### src/rtl/fp16_mul_arbiter.sv
// Shares one pipelined fp16 multiplier among NUM_REQ requesters and routes each product back to its issuer.
// Define FP16_MUL_ARB_RR_EN for round-robin arbitration; the default build is fixed priority (lowest index wins).
module fp16_mul_arbiter #(
   parameter int NUM_REQ     = 4,
   parameter int MUL_LATENCY = 11
) (
   input  logic                    clk,
   input  logic                    rst_n,
   input  logic [NUM_REQ-1:0]      req_valid,
   input  logic [16*NUM_REQ-1:0]   req_a,
   input  logic [16*NUM_REQ-1:0]   req_b,
   output logic [NUM_REQ-1:0]      req_ready,
   input  logic                    hold,
   output logic [15:0]             mul_a,
   output logic [15:0]             mul_b,
   input  logic [15:0]             mul_out,
   output logic [NUM_REQ-1:0]      rsp_valid,
   output logic [15:0]             rsp_data,
   output logic                    busy
);

   localparam int IW = (NUM_REQ > 1) ? $clog2(NUM_REQ) : 1;
   localparam int CW = $clog2(MUL_LATENCY + 1);

   // Handshake protocol: a transfer happens in a cycle where req_valid[i] & req_ready[i];
   // req_ready is one-hot and only ever asserted on a requester that is already valid.
   logic [NUM_REQ-1:0] grant;
   logic [IW-1:0]      grant_idx;
   logic               grant_any;

`ifdef FP16_MUL_ARB_RR_EN
   logic [IW-1:0] ptr;

   always_comb begin
      int idx;
      grant     = '0;
      grant_idx = '0;
      grant_any = 1'b0;
      idx       = 0;
      for (int k = 1; k <= NUM_REQ; k++) begin
         idx = (int'(ptr) + k) % NUM_REQ;
         if (!grant_any && req_valid[idx] && !hold && rst_n) begin
            grant_any = 1'b1;
            grant_idx = IW'(idx);
         end
      end
      if (grant_any) grant[grant_idx] = 1'b1;
   end

   // Pointer remembers the last winner; reset value makes requester 0 first in line.
   always_ff @(posedge clk or negedge rst_n) begin
      if (!rst_n)         ptr <= IW'(NUM_REQ - 1);
      else if (grant_any) ptr <= grant_idx;
   end
`else
   always_comb begin
      grant     = '0;
      grant_idx = '0;
      grant_any = 1'b0;
      for (int k = 0; k < NUM_REQ; k++) begin
         if (!grant_any && req_valid[k] && !hold && rst_n) begin
            grant_any = 1'b1;
            grant_idx = IW'(k);
         end
      end
      if (grant_any) grant[grant_idx] = 1'b1;
   end
`endif

   assign req_ready = grant;

   always_comb begin
      mul_a = 16'h0000;
      mul_b = 16'h0000;
      if (grant_any) begin
         mul_a = req_a[16*grant_idx +: 16];
         mul_b = req_b[16*grant_idx +: 16];
      end
   end

   // Tag pipeline mirrors the multiplier depth; only the valid bits need reset.
   logic [MUL_LATENCY-1:0] tag_v;
   logic [IW-1:0]          tag_idx [MUL_LATENCY];
   logic                   retire;
   logic [NUM_REQ-1:0]     ret_onehot;

   always_ff @(posedge clk or negedge rst_n) begin
      if (!rst_n) tag_v <= '0;
      else        tag_v <= {tag_v[MUL_LATENCY-2:0], grant_any};
   end

   always_ff @(posedge clk) begin
      tag_idx[0] <= grant_idx;
      for (int s = 1; s < MUL_LATENCY; s++) tag_idx[s] <= tag_idx[s-1];
   end

   assign retire     = tag_v[MUL_LATENCY-1];
   assign ret_onehot = NUM_REQ'(1) << tag_idx[MUL_LATENCY-1];

   always_ff @(posedge clk or negedge rst_n) begin
      if (!rst_n) begin
         rsp_valid <= '0;
         rsp_data  <= 16'h0000;
      end else begin
         rsp_valid <= retire ? ret_onehot : '0;
         if (retire) rsp_data <= mul_out;
      end
   end

   logic [CW-1:0] count;
   logic [CW-1:0] count_next;

   always_comb begin
      count_next = count;
      case ({grant_any, retire})
         2'b10:   count_next = count + CW'(1);
         2'b01:   count_next = count - CW'(1);
         default: count_next = count;
      endcase
   end

   // busy also spans the response cycle, so it drops the cycle after rsp_valid.
   always_ff @(posedge clk or negedge rst_n) begin
      if (!rst_n) begin
         count <= '0;
         busy  <= 1'b0;
      end else begin
         count <= count_next;
         busy  <= (count_next != '0) | retire;
      end
   end

endmodule

### config.mk
export PLATFORM = asap7
export DESIGN_NAME = fp16_mul_arbiter
export DESIGN_NICKNAME = d
export VERILOG_FILES = /design/src/rtl/fp16_mul_arbiter.sv
export SDC_FILE = /design/constraint.sdc
export NUM_CORES = 1
export LEC_CHECK = 0
export BUFFER_PORTS_ARGS = -buffer_cell BUFx2_ASAP7_75t_R
export CORE_MARGIN = 2
export CORE_UTILIZATION = 45
export CORNER = BC
export CTS_CLUSTER_DIAMETER = 5
export DETAILED_ROUTE_END_ITERATION = 12
export PLACE_DENSITY = 0.79
export SKIP_LAST_GASP = 1
export SYNTH_ARGS = -nofsm -noshare
export SYNTH_HDL_FRONTEND = slang
export SYNTH_SLANG_ARGS = --single-unit
### constraint.sdc
# times in ps, capacitances in fF
create_clock -name clk -period 570 [get_ports clk]
set_input_delay 0 -clock clk [delete_from_list [all_inputs] [get_ports clk]]
set_output_delay 0 -clock clk [all_outputs]
set_load 1 [all_outputs]
# --- After elaboration in Yosys (flattened, before gate mapping) ---
# Memory sizes are Yosys's and may differ from the RTL's.
# Cells that the tools add are included.
word_totals:
  regBits: 36
  mem_bits_rw: 22
  in_bits: 151
  output_inout_bits: 57
  elab_cells: 47
  mem_count: 1
memory_table:
  columns: ["memory", "words", "word_bits", "rd", "rd_ports_with_merged_regs", "write_ports", "line_no", "source"]
  rows:
  - ["tag_idx", 11, 2, 11, 0, 11, "83", "logic [IW-1:0] tag_idx [MUL_LATENCY];"]
classes:
  n_addsub: 2
  n_lt_le_gt_ge: 2
  eq_ne: 2
  shifts: 3
  mux: 14
  n_bitwise: 1
  n_reduce_logical: 17
op_table:
  columns: ["cell", "count"]
  rows:
  - ["variable part select 64 x 7 -> 16 bit", 2]
  - ["2-to-1 mux 16 bit", 2]
  - ["logical AND 1 bit", 12]
  - ["2-to-1 mux 4 bit", 2]
  - ["one-hot mux 4 bit (2 select lines)", 1]
  - ["2-to-1 mux 1 bit", 6]
  - ["adder 4 x 1 -> 4 bit, second input constant", 1]
  - ["zero test 1 bit", 4]
  - ["2-to-1 mux 2 bit", 2]
  - ["nonzero test 4 bit", 1]
  - ["<< shifter 1 x 2 -> 4 bit, first input constant", 1]
  - ["subtractor 4 x 1 -> 4 bit, second input constant", 1]
  - ["less-than comparator 2 x 3 -> 1 bit, second input constant", 1]
  - ["demux 1 bit (select 2 bit)", 1]
  - ["equality test 2 x 1 -> 1 bit, second input constant", 1]
  - ["equality test 2 bit, second input constant", 1]
  - ["greater-or-equal comparator 2 x 1 -> 1 bit, second input constant", 1]
  - ["OR 1 bit", 1]

# --- Logic depth before layout (Yosys ltp) ---
# Gate-level depths: netlist of the first run.
depth:
  word_depth: 24
  ltp_mapped: 9
  depth_no_buf: 9

# --- Worst setup path after synthesis of the first run ---
# Ideal clock, no wire load.
synth_path:
  path_type: "reg-to-reg"
  from: "register tag_v[10]"
  to: "register busy"
  setup_ps: 6.0
  t_arrival_ps: 213.6
  required_time_ps: 564.0
  path_slack_ps: 350.4
  path_stages_with_launch: 10
  n_path_buf: 1
  period_less_slack_ps: 219.6
  cell_sequence: "DFFASRHQNx1 -> INVx1 -> BUFx2 -> AND2x2 -> FAx1 -> INVx1 -> AND5x1 -> AO21x1 -> XNOR2x2 -> OR4x1"
synth_between:
  elab_chain_len: 4
  elab_cells_between_ends: 5
  cone_classes: "eq/ne: 2; mux: 1; bitwise: 1; reduce/logical: 1"
synth_rtl:
  columns: ["element", "line_no", "source"]
  rows:
  - ["start: declaration", "82", "logic [MUL_LATENCY-1:0] tag_v;"]
  - ["start signal: assignment", "89", "else tag_v <= {tag_v[MUL_LATENCY-2:0], grant_any};"]
  - ["equality test 2 x 1 -> 1 bit / equality test 2 bit (equally long branches)", "115", "case ({grant_any, retire})"]
  - ["one-hot mux 4 bit (2 select lines) *", "115", null]
  - ["named net count_next[2]", "111", "logic [CW-1:0] count_next;"]
  - ["nonzero test 4 bit *", "129", "busy <= (count_next != '0) | retire;"]
  - ["OR 1 bit *", "129", null]
  - ["end signal: assignment", "129", null]
  - ["end: declaration", "19", "output logic busy"]
# The timed path passes the listed nets; every way through them passes the cells marked *.
# A chain may end at the register's enable or synchronous reset.

# --- Final worst setup path of the first run ---
layout_path:
  from: "input port rst_n"
  to: "output port mul_b[9]"
layout_between:
  elab_chain_len: 19
  elab_cells_between_ends: 22
  cone_classes: "shift: 1; mux: 8; reduce/logical: 13"
layout_rtl:
  columns: ["element", "line_no", "source"]
  rows:
  - ["start: declaration", "8", "input logic rst_n,"]
  - ["logical AND 1 bit", "61", "if (!grant_any && req_valid[k] && !hold && rst_n) begin"]
  - ["2-to-1 mux 1 bit", "61", null]
  - ["zero test 1 bit", "61", null]
  - ["logical AND 1 bit (3 in a row)", "61", null]
  - ["2-to-1 mux 1 bit", "61", null]
  - ["zero test 1 bit", "61", null]
  - ["logical AND 1 bit (3 in a row)", "61", null]
  - ["2-to-1 mux 1 bit", "61", null]
  - ["zero test 1 bit", "61", null]
  - ["logical AND 1 bit (3 in a row)", "61", null]
  - ["2-to-1 mux 2 bit", "61", null]
  - ["variable part select 64 x 7 -> 16 bit", "77", "mul_b = req_b[16*grant_idx +: 16];"]
  - ["2-to-1 mux 16 bit *", "75", "if (grant_any) begin"]
  - ["end: declaration", "15", "output logic [15:0] mul_b,"]
# Mark *: on every way between the ends. The rest lies on a longest branch, timed or not.

==> results by group, run 1 <==
Outcome
  • Status: complete, no violations

Timing
  • Tmin final: 334.3 ps
  • Setup slack after layout: 235.7 ps
  • Final Slew Violations: 0
  • Final setup fails: 0
  • Hold slack final: 1.499 ps
  • Achievable Freq: 2.991 GHz
  • Final Hold Viols: 0
  • Period utilization: 58.65%
  • RSZ-0062 raised after global routing: false
  • Clock Skews: 3.437 ps
  • Worst rel slew slack: 42.98%
  • Setup TNS: 0 ps
  • Worst Max-Slew Pin Slew: 182.5 ps

Job
  • Max_cap viols: 0

Floorplanning
  • Core ar.: 108.0 µm²
  • Cell Rows: 38
  • Initial Util: 47.02%
  • Full die area: 213.9 µm²
  • Die height: 14.62 µm
  • Die width: 14.62 µm
  • IO Pins: 208

Routing
  • Routed length on M4: 306 µm
  • Detail Route Antenna Nets: 0
  • M3 routed WL: 747 µm
  • DR DRC count: 0
  • WL/cell: 2.222 µm
  • WL M2: 508 µm
  • DRT Pass-1 Iters: 5
  • Post-DR vias/cell: 6.510
  • Total Wirelength: 1733 µm
  • First DRT Iteration DRCs: 160
  • Vias: 5078

Logic synthesis
  • Most used DFF post-synth: DFFASRHQNx1
  • Area leader, netlist: DFFASRHQNx1
  • FF+latch count, synth: 58
  • Count leader, synth: AND3x1
  • Sequential share of the synthesized area: 39.49%
  • Top post-synthesis cells by count: AND3x1 (72), INVx1 (65), AO21x1 (50)
  • Synthesized area: 50.80 µm²
  • Synth warn: 1
  • Post-Syn Area per Cell: 0.1207 µm²
  • Post-synthesis cell count: 421
  • Asr flop ratio synth: 62.07%
  • Distinct cells, synth: 26
  • Synth top area share: 26.87%
  • Cells taking the most area after synthesis: DFFASRHQNx1 (27%), DFFHQNx1 (13%), AND3x1 (12%)

Critical path
  • Maximum fanout along the worst path: 34
  • CP dominant cell by count: BUFx2
  • Worst Setup SP: rst_n
  • CP top delay family: buffers and inverters
  • Crit path launch type: input pin
  • Worst Path Buf+Inv: 5
  • CP Data Required Time: 570 ps
  • Slowest CP cell: INVx1
  • Worst reg-to-reg path cell count: 8
  • CP arrival: 334 ps
  • Slowest Stage Delay on Critical Path: 89 ps
  • Crit Reg-Reg Endpoint: busy$_DFF_PN0_
  • Sequence of cells on the critical path: BUFx2 > BUFx2 > INVx2 > OR3x2 > OR3x2 > INVx1 > OA211x2 > BUFx2
  • Stages on worst setup path: 8
  • R2R setup slack: 241 ps
  • CP Class: input pin to primary output
  • CP Capture Type: primary output
  • Reg2reg start: tag_v[10]$_DFF_PN0_

Clocking
  • Postcts setup bufs: 0
  • CTS tree: built
  • Clock root cell: BUFx2
  • CTS H-tree depth: 3
  • Clock sink count: 58
  • CTS buffer count: 9
  • Max Root-Sink Buffers: 2
  • Worst-path clk slew: 23 ps
  • Clock latency at the later pin of the worst-skew pair: 45 ps

Global route
  • Largest net degree at the start of global routing: 66
  • Total track usage: 9.447%
  • Global-route wire length before repair: 2596 µm
  • Vias in the first global route: 4883
  • Total grt overflow: 0

Pwr
  • P_leak: 39.50 nW
  • Power Density: 5514 nW/µm²
  • Peak VDD IR: 3.641 mV

Cells and area
  • Antenna diode count: 0
  • Share of layout cells above drive strength 1: 53.41%
  • Util after Layout: 67.21%
  • Nets@finish: 851
  • Area grow syn2layout: 42.94%

Placement
  • IO buf count: 207
  • Gpl congestion: 0.6186
  • Dpl ws: 214.7 ps
  • DP Wirelength: 1284 µm

Min path
  • Worst Hold Launch: mul_out[0]
  • Hold Path Cell Cnt: 5
  • Hold Crit Class: input pin to register
  • Worst Hold Path EP: rsp_data[0]$_DFFE_PN0P_
[cell families (layout without fill, tap and decap cells)]
logic type | count (synthesis) | count (layout) | synth area share (%)
buffers and inverters | 102 | 350 | 11.48
AOI/OAI and AO/OA | 118 | 118 | 23.31
and+or+nand+nor | 137 | 137 | 23.97
xor gates and xnor gates | 4 | 4 | 1.263
adders and majority gates | 1 | 1 | 0.4018
DFF | 58 | 58 | 39.49
other | 1 | 36 | 0.08611
[power breakdown]
part           internal (W)  switching, W
registers          0.000151    0.00000947
logic             0.0000828     0.0000615
clock network     0.0000373     0.0000580
total              0.000271      0.000129
[worst register-to-register path, stage delays in order (launching register included)]
cell and delay [ps]:
DFFASRHQNx1 89, INVx1 87, AND2x2 28, FAx1 17, INVx1 10, AND5x1 30, AO21x1 14, XNOR2x2 26
OR4x1 25
[layout make-up]
type                       instances  area [µm²]
clock buffer                      12      0.9769
clock inverter                     4      0.3208
fill                             575       35.43
inverter                          66       2.901
multi-input combinational        260       24.86
sequential                        58       20.06
tap                               76       2.216
tie                               36       1.575
timing repair buffer             268       19.70
[metal layers]
metal	part of all wire [%]	up-vias	global-route usage (%)
M1	-	1951	-
M2	29	2552	16.63
M3	43	454	17.09
M4	18	121	7.870
M5	9.8	0	5.580
M6	0	0	0
M7	0	-	0
[what timing repair did]
action	in CTS	in global routing
hold buffers	51	7
hold endpoints to repair	52	7
gates resized for setup	0	0
setup endpoints to repair	0	0
[how the worst max path moves through the flow]
stage,endpoint,slack [ps]
after CTS,busy$_DFF_PN0_,248
after floorplan,busy$_DFF_PN0_,350
after global routing,mul_b[8],232
after global placement,mul_b[7],226
after detailed placement,mul_b[12],215
final,mul_b[9],236
[registers in the layout, summed over array words and instances (netlist names)]
signal     flops
tag_idx       22
rsp_data      16
rsp_valid      4
count          4
tag_v         11
busy           1
[through the flow]
stage / total power (W) / std cells / instance area [µm²]
4_1_cts: 0.0003982 / 773 / 72.10
3_3_place_gp: 0.0002917 / 705 / 66.88
6_report: 0.0004004 / 780 / 72.61
2_1_floorplan: 0.0002507 / 456 / 52.33
3_5_place_dp: 0.0002951 / 706 / 67.08
5_1_grt: 0.0004138 / 780 / 72.61
[placed cells by master, fill, tap and decap left out]
master	synthesis	layout
AO21x1	50	50
NAND3x1	1	1
BUFx3	3	2
BUFx8	0	1
INVx2	1	1
OA211x2	32	32
OR3x2	2	2
AND4x1	2	2
DFFASRHQNx1	36	36
AO22x1	1	1
INVx3	0	3
OR3x1	33	33
OR4x1	2	2
NOR2x1	2	2
INVx1	65	65
BUFx10	0	1
DFFHQNx1	22	22
AND2x2	20	20
AND5x1	1	1
FAx1	1	1
NAND2x1	2	2
XNOR2x2	4	4
INVx5	0	1
TIEHIx1	1	36
OA21x2	33	33
AOI21x1	2	2
BUFx2	29	276
AND3x1	72	72
(Power assumes the default switching activity.)
==> run 2, diff against run 1 <==
CORE_UTILIZATION = 43   (was 45)
clock period = 280 ps   (was 570 ps; I/O delays follow)
==> results by group, run 2 (same netlist as run 1, synthesis figures left out) <==
Placement
  • Gpl congestion: 0.5701 (was 0.6186)
  • IO buf count: 207 (unchanged)
  • DP Wirelength: 1290 µm (was 1284 µm)
  • Dpl cell area: 67.96 µm² (was 67.08 µm²)

Cells and area
  • Max FFs per register: 22 (unchanged)
  • Commonest non-fill, non-tap cell in the layout: BUFx2 (unchanged)
  • Nets@finish: 853 (was 851)
  • Largest Register: tag_idx (unchanged)
  • Area occupied by multi-input gates: 24.86 µm² (unchanged)
  • Sequential cell area: 20.06 µm² (unchanged)
  • Top Registers: tag_idx: 22 flops, rsp_data: 16 flops, tag_v: 11 flops (unchanged)
  • Final instance area: 73.85 µm² (was 72.61 µm²)
  • Share of layout cells above drive strength 1: 53.54% (was 53.41%)
  • Filler cell count in the final layout: 597 (was 575)
  • Antenna diode count: 0 (unchanged)
  • Most frequent cells in the layout: BUFx2 (260), AND3x1 (72), INVx1 (65) (was BUFx2 (276), AND3x1 (72), INVx1 (65))
  • Area grow syn2layout: 45.38% (was 42.94%)

Critical path
  • Maximum fanout along the worst path: 64 (was 34)
  • CP Class: input pin to primary output (unchanged)
  • CP Data Required Time: 280 ps (was 570 ps)
  • Crit path launch type: input pin (unchanged)
  • CP Capture Type: primary output (unchanged)
  • CP arrival: 220 ps (was 334 ps)

Routing
  • DRT Pass-1 Iters: 3 (was 5)
  • First DRT Iteration DRCs: 160 (unchanged)
  • WL M2: 498 µm (was 508 µm)
  • DR DRC count: 0 (unchanged)
  • Routed length on M4: 322 µm (was 306 µm)
  • WL/cell: 2.120 µm (was 2.222 µm)
  • Vias: 5051 (was 5078)
  • Total Wirelength: 1662 µm (was 1733 µm)
  • Detail Route Antenna Nets: 0 (unchanged)
  • Post-DR vias/cell: 6.443 (was 6.510)
  • M3 routed WL: 676 µm (was 747 µm)

Clocking
  • CTS tree: built (unchanged)
  • Worst-path clk slew: 15 ps (was 23 ps)
  • CTS H-tree depth: 3 (unchanged)
  • Clock latency at the later pin of the worst-skew pair: 45 ps (about the same)
  • Postcts setup bufs: 0 (unchanged)
  • Clock sink count: 58 (unchanged)
  • Clock root cell: BUFx4 (was BUFx2)
  • CTS buffer count: 9 (unchanged)
  • Max Root-Sink Buffers: 2 (unchanged)

Floorplanning
  • Die height: 14.87 µm (was 14.62 µm)
  • Cell Rows: 39 (was 38)
  • Core ar.: 113.7 µm² (was 108.0 µm²)
  • Initial Util: 44.67% (was 47.02%)
  • IO Pins: 208 (unchanged)
  • Die width: 14.87 µm (was 14.62 µm)
  • Full die area: 221.1 µm² (was 213.9 µm²)

Global route
  • Vias in the first global route: 4854 (was 4883)
  • Largest net degree at the start of global routing: 66 (unchanged)
  • Global-route wire length before repair: 2549 µm (was 2596 µm)
  • Total grt overflow: 0 (unchanged)
  • Total track usage: 8.809% (was 9.447%)

Timing
  • Achievable Freq: 4.545 GHz
  • Worst Max-Slew Pin Slew: 166.3 ps (was 182.5 ps)
  • Setup TNS: 0 ps (unchanged)
  • Clock Skews: 2.691 ps (was 3.437 ps)
  • Worst rel slew slack: 48.03% (was 42.98%)
  • Period utilization: 78.58%
  • RSZ-0062 raised after global routing: false (unchanged)
  • Final setup fails: 0 (unchanged)
  • Final Hold Viols: 0 (unchanged)
  • Final Slew Violations: 0 (unchanged)
  • Tmin final: 220.0 ps

Pwr
  • Combinational Power Share: 32.1% (was 36.1%)
  • P_leak: 41.21 nW (was 39.50 nW)
  • Sw frac: 28.27% (was 32.21%)
  • Power Density: 12430 nW/µm² (was 5514 nW/µm²)
  • Sequential power share: 35.6% (was 40.1%)
  • Clock power frac: 32.3% (was 23.8%)
  • Peak VDD IR: 8.510 mV (was 3.641 mV)
  • Pint: 0.0006587 W (was 0.0002714 W)
  • P_sw: 0.0002596 W (was 0.0001290 W)

Min path
  • Hold Crit Class: input pin to register (unchanged)

Outcome
  • Status: complete, no violations (unchanged)

Job
  • Max_cap viols: 0 (unchanged)
run 2: changes by cell type in the layout (fill, tap and decap cells not counted):
cell,previous run,this run
BUFx10,1,0
BUFx12,0,4
BUFx12f,0,1
BUFx2,276,260
BUFx3,2,9
BUFx4,0,9
BUFx6f,0,1
BUFx8,1,0
INVx3,3,0
INVx4,0,2
INVx5,1,0
run 2: area by class of cell:
cell class / instances / share of cell area [%]
multi-input combinational: 260 / 33.66
timing repair buffer: 270 / 27.19
sequential: 58 / 27.17
inverter: 66 / 3.929
tap: 78 / 3.080
clock buffer: 14 / 2.606
tie: 36 / 2.132
clock inverter: 2 / 0.2369
run 2: layer usage:
| layer | global-route usage (%) | part of all wire [%] | vias up |
|---|---|---|---|
| M1 | - | - | 1955 |
| M2 | 15.40 | 30 | 2558 |
| M3 | 14.76 | 41 | 430 |
| M4 | 8.539 | 19 | 108 |
| M5 | 5.516 | 9.9 | 0 |
| M6 | 0 | 0 | 0 |
| M7 | 0 | 0 | - |
run 2: worst max-delay path, stage by stage:
cell	delay (ps)
BUFx2	11
BUFx2	19
AO21x1	21
BUFx3	34
AND3x1	32
OR3x1	20
OA211x2	25
BUFx2	15
run 2: power groups by stage:
| stage | clock network, W | registers [W] | logic [W] |
|---|---|---|---|
| CTS | 0.000299 | 0.000326 | 0.000293 |
| global route | 0.000308 | 0.000328 | 0.000309 |
| global placement | 0 | 0.000333 | 0.000263 |
| detailed placement | 0 | 0.000333 | 0.000269 |
| floorplan | 0 | 0.000332 | 0.000179 |
| finish | 0.000297 | 0.000327 | 0.000295 |
run 2: metrics by stage:
| step | utilization (%) | cells | power (W) | hold WS, ps | setup WS [ps] |
|---|---|---|---|---|---|
| 6_report | 64.94 | 784 | 0.0009183 | 1.919 | 59.98 |
| 5_1_grt | 64.94 | 784 | 0.0009449 | 0.6102 | 66.15 |
| 4_1_cts | 64.94 | 784 | 0.0009181 | 0.8324 | 75.57 |
| 3_5_place_dp | 59.76 | 716 | 0.0006025 | 14.21 | 57.21 |
| 3_3_place_gp | 59.53 | 715 | 0.0005961 | 14.07 | 62.91 |
| 2_1_floorplan | - | 456 | 0.0005103 | -16.90 | 60.42 |
run 2: timing repair:
action / CTS / global route
resized for setup: 0 / 0
hold buffers: 52 / 0
hold endpoints to repair: 53 / 0
run 2: worst paths after layout:
check / start / end / slack (ps) / depth (start not counted)
worst max-delay path: req_valid[1] / mul_a[7] / 60 / 8
worst min-delay path: mul_out[3] / rsp_data[3]$_DFFE_PN0P_ / 2 / 5
worst max register to register: tag_v[10]$_DFF_PN0_ / busy$_DFF_PN0_ / 80 / 8
worst min register to register: tag_idx[4][1]$_DFF_P_ / tag_idx[5][1]$_DFF_P_ / 27 / 1
max in group asynchronous: rst_n / count[3]$_DFF_PN0_ / 249 / 4
min in group asynchronous: rst_n / tag_v[8]$_DFF_PN0_ / 11 / 4
==> run 3, diff against run 2 <==
ABC_AREA = 1   (was unset)
clock period = 191 ps   (was 280 ps; I/O delays follow)
==> results by group, run 3 <==
Global route
  • Total grt overflow: 0 (unchanged)
  • Largest net degree at the start of global routing: 38 (was 66)
  • Vias in the first global route: 4825 (was 4854)
  • Total track usage: 8.485% (was 8.809%)
  • Global-route wire length before repair: 2480 µm (was 2549 µm)

Critical path
  • CP Data Required Time: 191 ps (was 280 ps)
  • Maximum fanout along the worst path: 36 (was 64)
  • Reg2reg start: count[1]$_DFF_PN0_ (was tag_v[10]$_DFF_PN0_)
  • R2R setup slack: 13 ps (was 80 ps)
  • Worst reg-to-reg path cell count: 8 (unchanged)
  • Crit path launch type: input pin (unchanged)
  • CP Class: input pin to primary output (unchanged)
  • Crit Reg-Reg Endpoint: busy$_DFF_PN0_ (unchanged)
  • CP arrival: 178 ps (was 220 ps)
  • CP Capture Type: primary output (unchanged)

Timing
  • Final setup fails: 0 (unchanged)
  • Final Slew Violations: 0 (unchanged)
  • Tmin final: 178.3 ps
  • RSZ-0062 raised after global routing: false (unchanged)
  • Setup slack after layout: 12.71 ps (was 59.98 ps)
  • Worst rel slew slack: 70.94% (was 48.03%)
  • Final Hold Viols: 0 (unchanged)
  • Period utilization: 93.35%
  • Clock Skews: 2.586 ps (was 2.691 ps)
  • Achievable Freq: 5.609 GHz
  • Worst Max-Slew Pin Slew: 93.00 ps (was 166.3 ps)
  • Setup TNS: 0 ps (unchanged)

Cells and area
  • Area grow syn2layout: 47.16% (was 45.38%)
  • Most frequent cells in the layout: BUFx2 (266), OAI21x1 (67), INVx1 (66) (was BUFx2 (260), AND3x1 (72), INVx1 (65))
  • Antenna diode count: 0 (unchanged)
  • Final Non-Filler Cells: 779 (was 784)
  • Share of layout cells above drive strength 1: 53.79% (was 53.54%)
  • Top Registers: tag_idx: 22 flops, rsp_data: 16 flops, tag_v: 11 flops (unchanged)
  • Nets@finish: 846 (was 853)
  • Largest Register: tag_idx (unchanged)
  • Commonest non-fill, non-tap cell in the layout: BUFx2 (unchanged)
  • Util after Layout: 64.73% (was 64.94%)
  • Max FFs per register: 22 (unchanged)

Pwr
  • Peak VDD IR: 11.48 mV (was 8.510 mV)
  • P_leak: 42.15 nW (was 41.21 nW)
  • Power Density: 17460 nW/µm² (was 12430 nW/µm²)
  • Pwr Total: 0.001331 W (was 0.0009183 W)

Placement
  • DP Wirelength: 1262 µm (was 1290 µm)
  • Gpl congestion: 0.5820 (was 0.5701)
  • Placed cells: 706 (was 716)
  • IO buf count: 207 (unchanged)
  • Dpl ws: 9.013 ps (was 57.21 ps)

Logic synthesis
  • Synth top area share: 26.34% (was 26.87%)
  • Post-synthesis cell count: 397 (was 421)
  • Synth warn: 1 (unchanged)
  • Area leader, netlist: DFFASRHQNx1 (unchanged)
  • Top post-synthesis cells by count: INVx1 (68), OAI21x1 (67), OA21x2 (64) (was AND3x1 (72), INVx1 (65), AO21x1 (50))
  • Synthesized area: 51.82 µm² (was 50.80 µm²)
  • Count leader, synth: INVx1 (was AND3x1)
  • FF+latch count, synth: 58 (unchanged)
  • Asr flop ratio synth: 62.07% (unchanged)
  • Sequential share of the synthesized area: 38.72% (was 39.49%)
  • Cells taking the most area after synthesis: DFFASRHQNx1 (26%), OAI21x1 (15%), OA21x2 (13%) (was DFFASRHQNx1 (27%), DFFHQNx1 (13%), AND3x1 (12%))
  • Distinct cells, synth: 24 (was 26)
  • Most used DFF post-synth: DFFASRHQNx1 (unchanged)
  • Post-Syn Area per Cell: 0.1305 µm² (was 0.1207 µm²)

Routing
  • First DRT Iteration DRCs: 191 (was 160)
  • DRT Pass-1 Iters: 2 (was 3)
  • Total Wirelength: 1596 µm (was 1662 µm)
  • DR DRC count: 0 (unchanged)
  • WL/cell: 2.049 µm (was 2.120 µm)
  • Vias: 4727 (was 5051)
  • Detail Route Antenna Nets: 0 (unchanged)
  • Post-DR vias/cell: 6.068 (was 6.443)

Min path
  • Hold Path Cell Cnt: 5 (unchanged)
  • Worst Hold Launch: mul_out[1] (was mul_out[3])
  • Hold Crit Class: input pin to register (unchanged)
  • Worst Hold Path EP: rsp_data[1]$_DFFE_PN0P_ (was rsp_data[3]$_DFFE_PN0P_)

Clocking
  • CTS buffer count: 9 (unchanged)
  • CTS tree: built (unchanged)
  • Clock root cell: BUFx4 (unchanged)
  • Clock sink count: 58 (unchanged)
  • Max Root-Sink Buffers: 2 (unchanged)
  • Worst-path clk slew: 14 ps (was 15 ps)
  • Clock latency at the later pin of the worst-skew pair: 45 ps (about the same)
  • CTS H-tree depth: 3 (unchanged)

Floorplanning
  • Cell Rows: 40 (was 39)
  • Initial Util: 43.99% (was 44.67%)
  • Full die area: 224.3 µm² (was 221.1 µm²)
  • Core ar.: 117.8 µm² (was 113.7 µm²)
  • Die width: 14.98 µm (was 14.87 µm)
  • IO Pins: 208 (unchanged)
  • Die height: 14.98 µm (was 14.87 µm)

Outcome
  • Status: complete, no violations (unchanged)

Job
  • Max_cap viols: 0 (unchanged)
==> run 3: changes by cell type in the layout (fill, tap and decap cells not counted), moves of 22 or more <==
cell / before / now
OR3x1: 33 / 0
AOI21x1: 2 / 35
OA211x2: 32 / 0
OAI21x1: 0 / 67
NOR2x1: 2 / 24
AND3x1: 72 / 7
OA21x2: 33 / 64
AO21x1: 50 / 17
==> run 3: cell type report <==
type | count | area, µm²
Clock buffer | 15 | 1.648
Clock inverter | 1 | 0.07290
Tie cell | 36 | 1.575
Tap cell | 80 | 2.333
Inverter | 70 | 3.120
Sequential cell | 58 | 20.06
Timing Repair Buffer | 279 | 21.02
Fill cell | 605 | 41.55
Multi-Input combinational cell | 240 | 26.42
==> run 3: metal layers <==
layer / share of wire [%] / wire (µm) / GRT usage (%)
M2: 30 / 473 / 14.67
M3: 43 / 684 / 15.16
M4: 20 / 314 / 8.482
M5: 7.7 / 123 / 4.054
M6: 0 / 0 / 0
M7: 0 / 0 / 0
==> run 3: logic make-up after synthesis <==
kind of cell / synth area share (%)
buffers and inverters: 10.33
other: 0.08441
AND/OR/NAND/NOR: 11.73
AO/OA/AOI/OAI: 38.44
flip-flops: 38.72
adder cells (fa/ha/maj): 0.3939
XOR/XNOR: 0.3095
==> run 3: report_power, final <==
group	switching [W]	internal (W)
Combinational	0.000248	0.000237
Sequential	0.0000349	0.000453
Clock	0.000159	0.000200
==> run 3: worst max path at each step <==
stage / start / slack [ps] / cells past startpoint / endpoint
final: rst_n / 13 / 10 / mul_a[7]
after floorplan: tag_v[10]$_DFF_PN0_ / -15 / 9 / busy$_DFF_PN0_
after global routing: rst_n / 5 / 10 / mul_a[7]
after CTS: count[1]$_DFF_PN0_ / 6 / 8 / busy$_DFF_PN0_
after detailed placement: count[1]$_DFF_PN0_ / 9 / 8 / busy$_DFF_PN0_
after global placement: count[1]$_DFF_PN0_ / 13 / 8 / busy$_DFF_PN0_
==> run 3: through the flow <==
step	hold WS, ps	instance area [µm²]
2_1_floorplan	-16.90	53.41
3_3_place_gp	0.2589	70.30
3_5_place_dp	1.245	70.30
4_1_cts	1.364	76.18
5_1_grt	0.7527	76.25
6_report	2.691	76.25
==> run 3: timing repair <==
| action | in CTS | in global routing |
|---|---|---|
| hold buffers | 57 | 0 |
| gates resized for setup | 0 | 2 |
| setup endpoints to repair | 0 | 12 |
| setup buffers | 0 | 0 |
| hold endpoints to repair | 53 | 0 |
==> run 3: critical path, stage by stage <==
cell and delay (ps):
BUFx2 13, BUFx2 17, NAND2x2 13, NOR2x1 13
NAND2x2 19, INVx2 12, BUFx6f 24, OAI21x1 20
AOI21x1 10, BUFx2 17
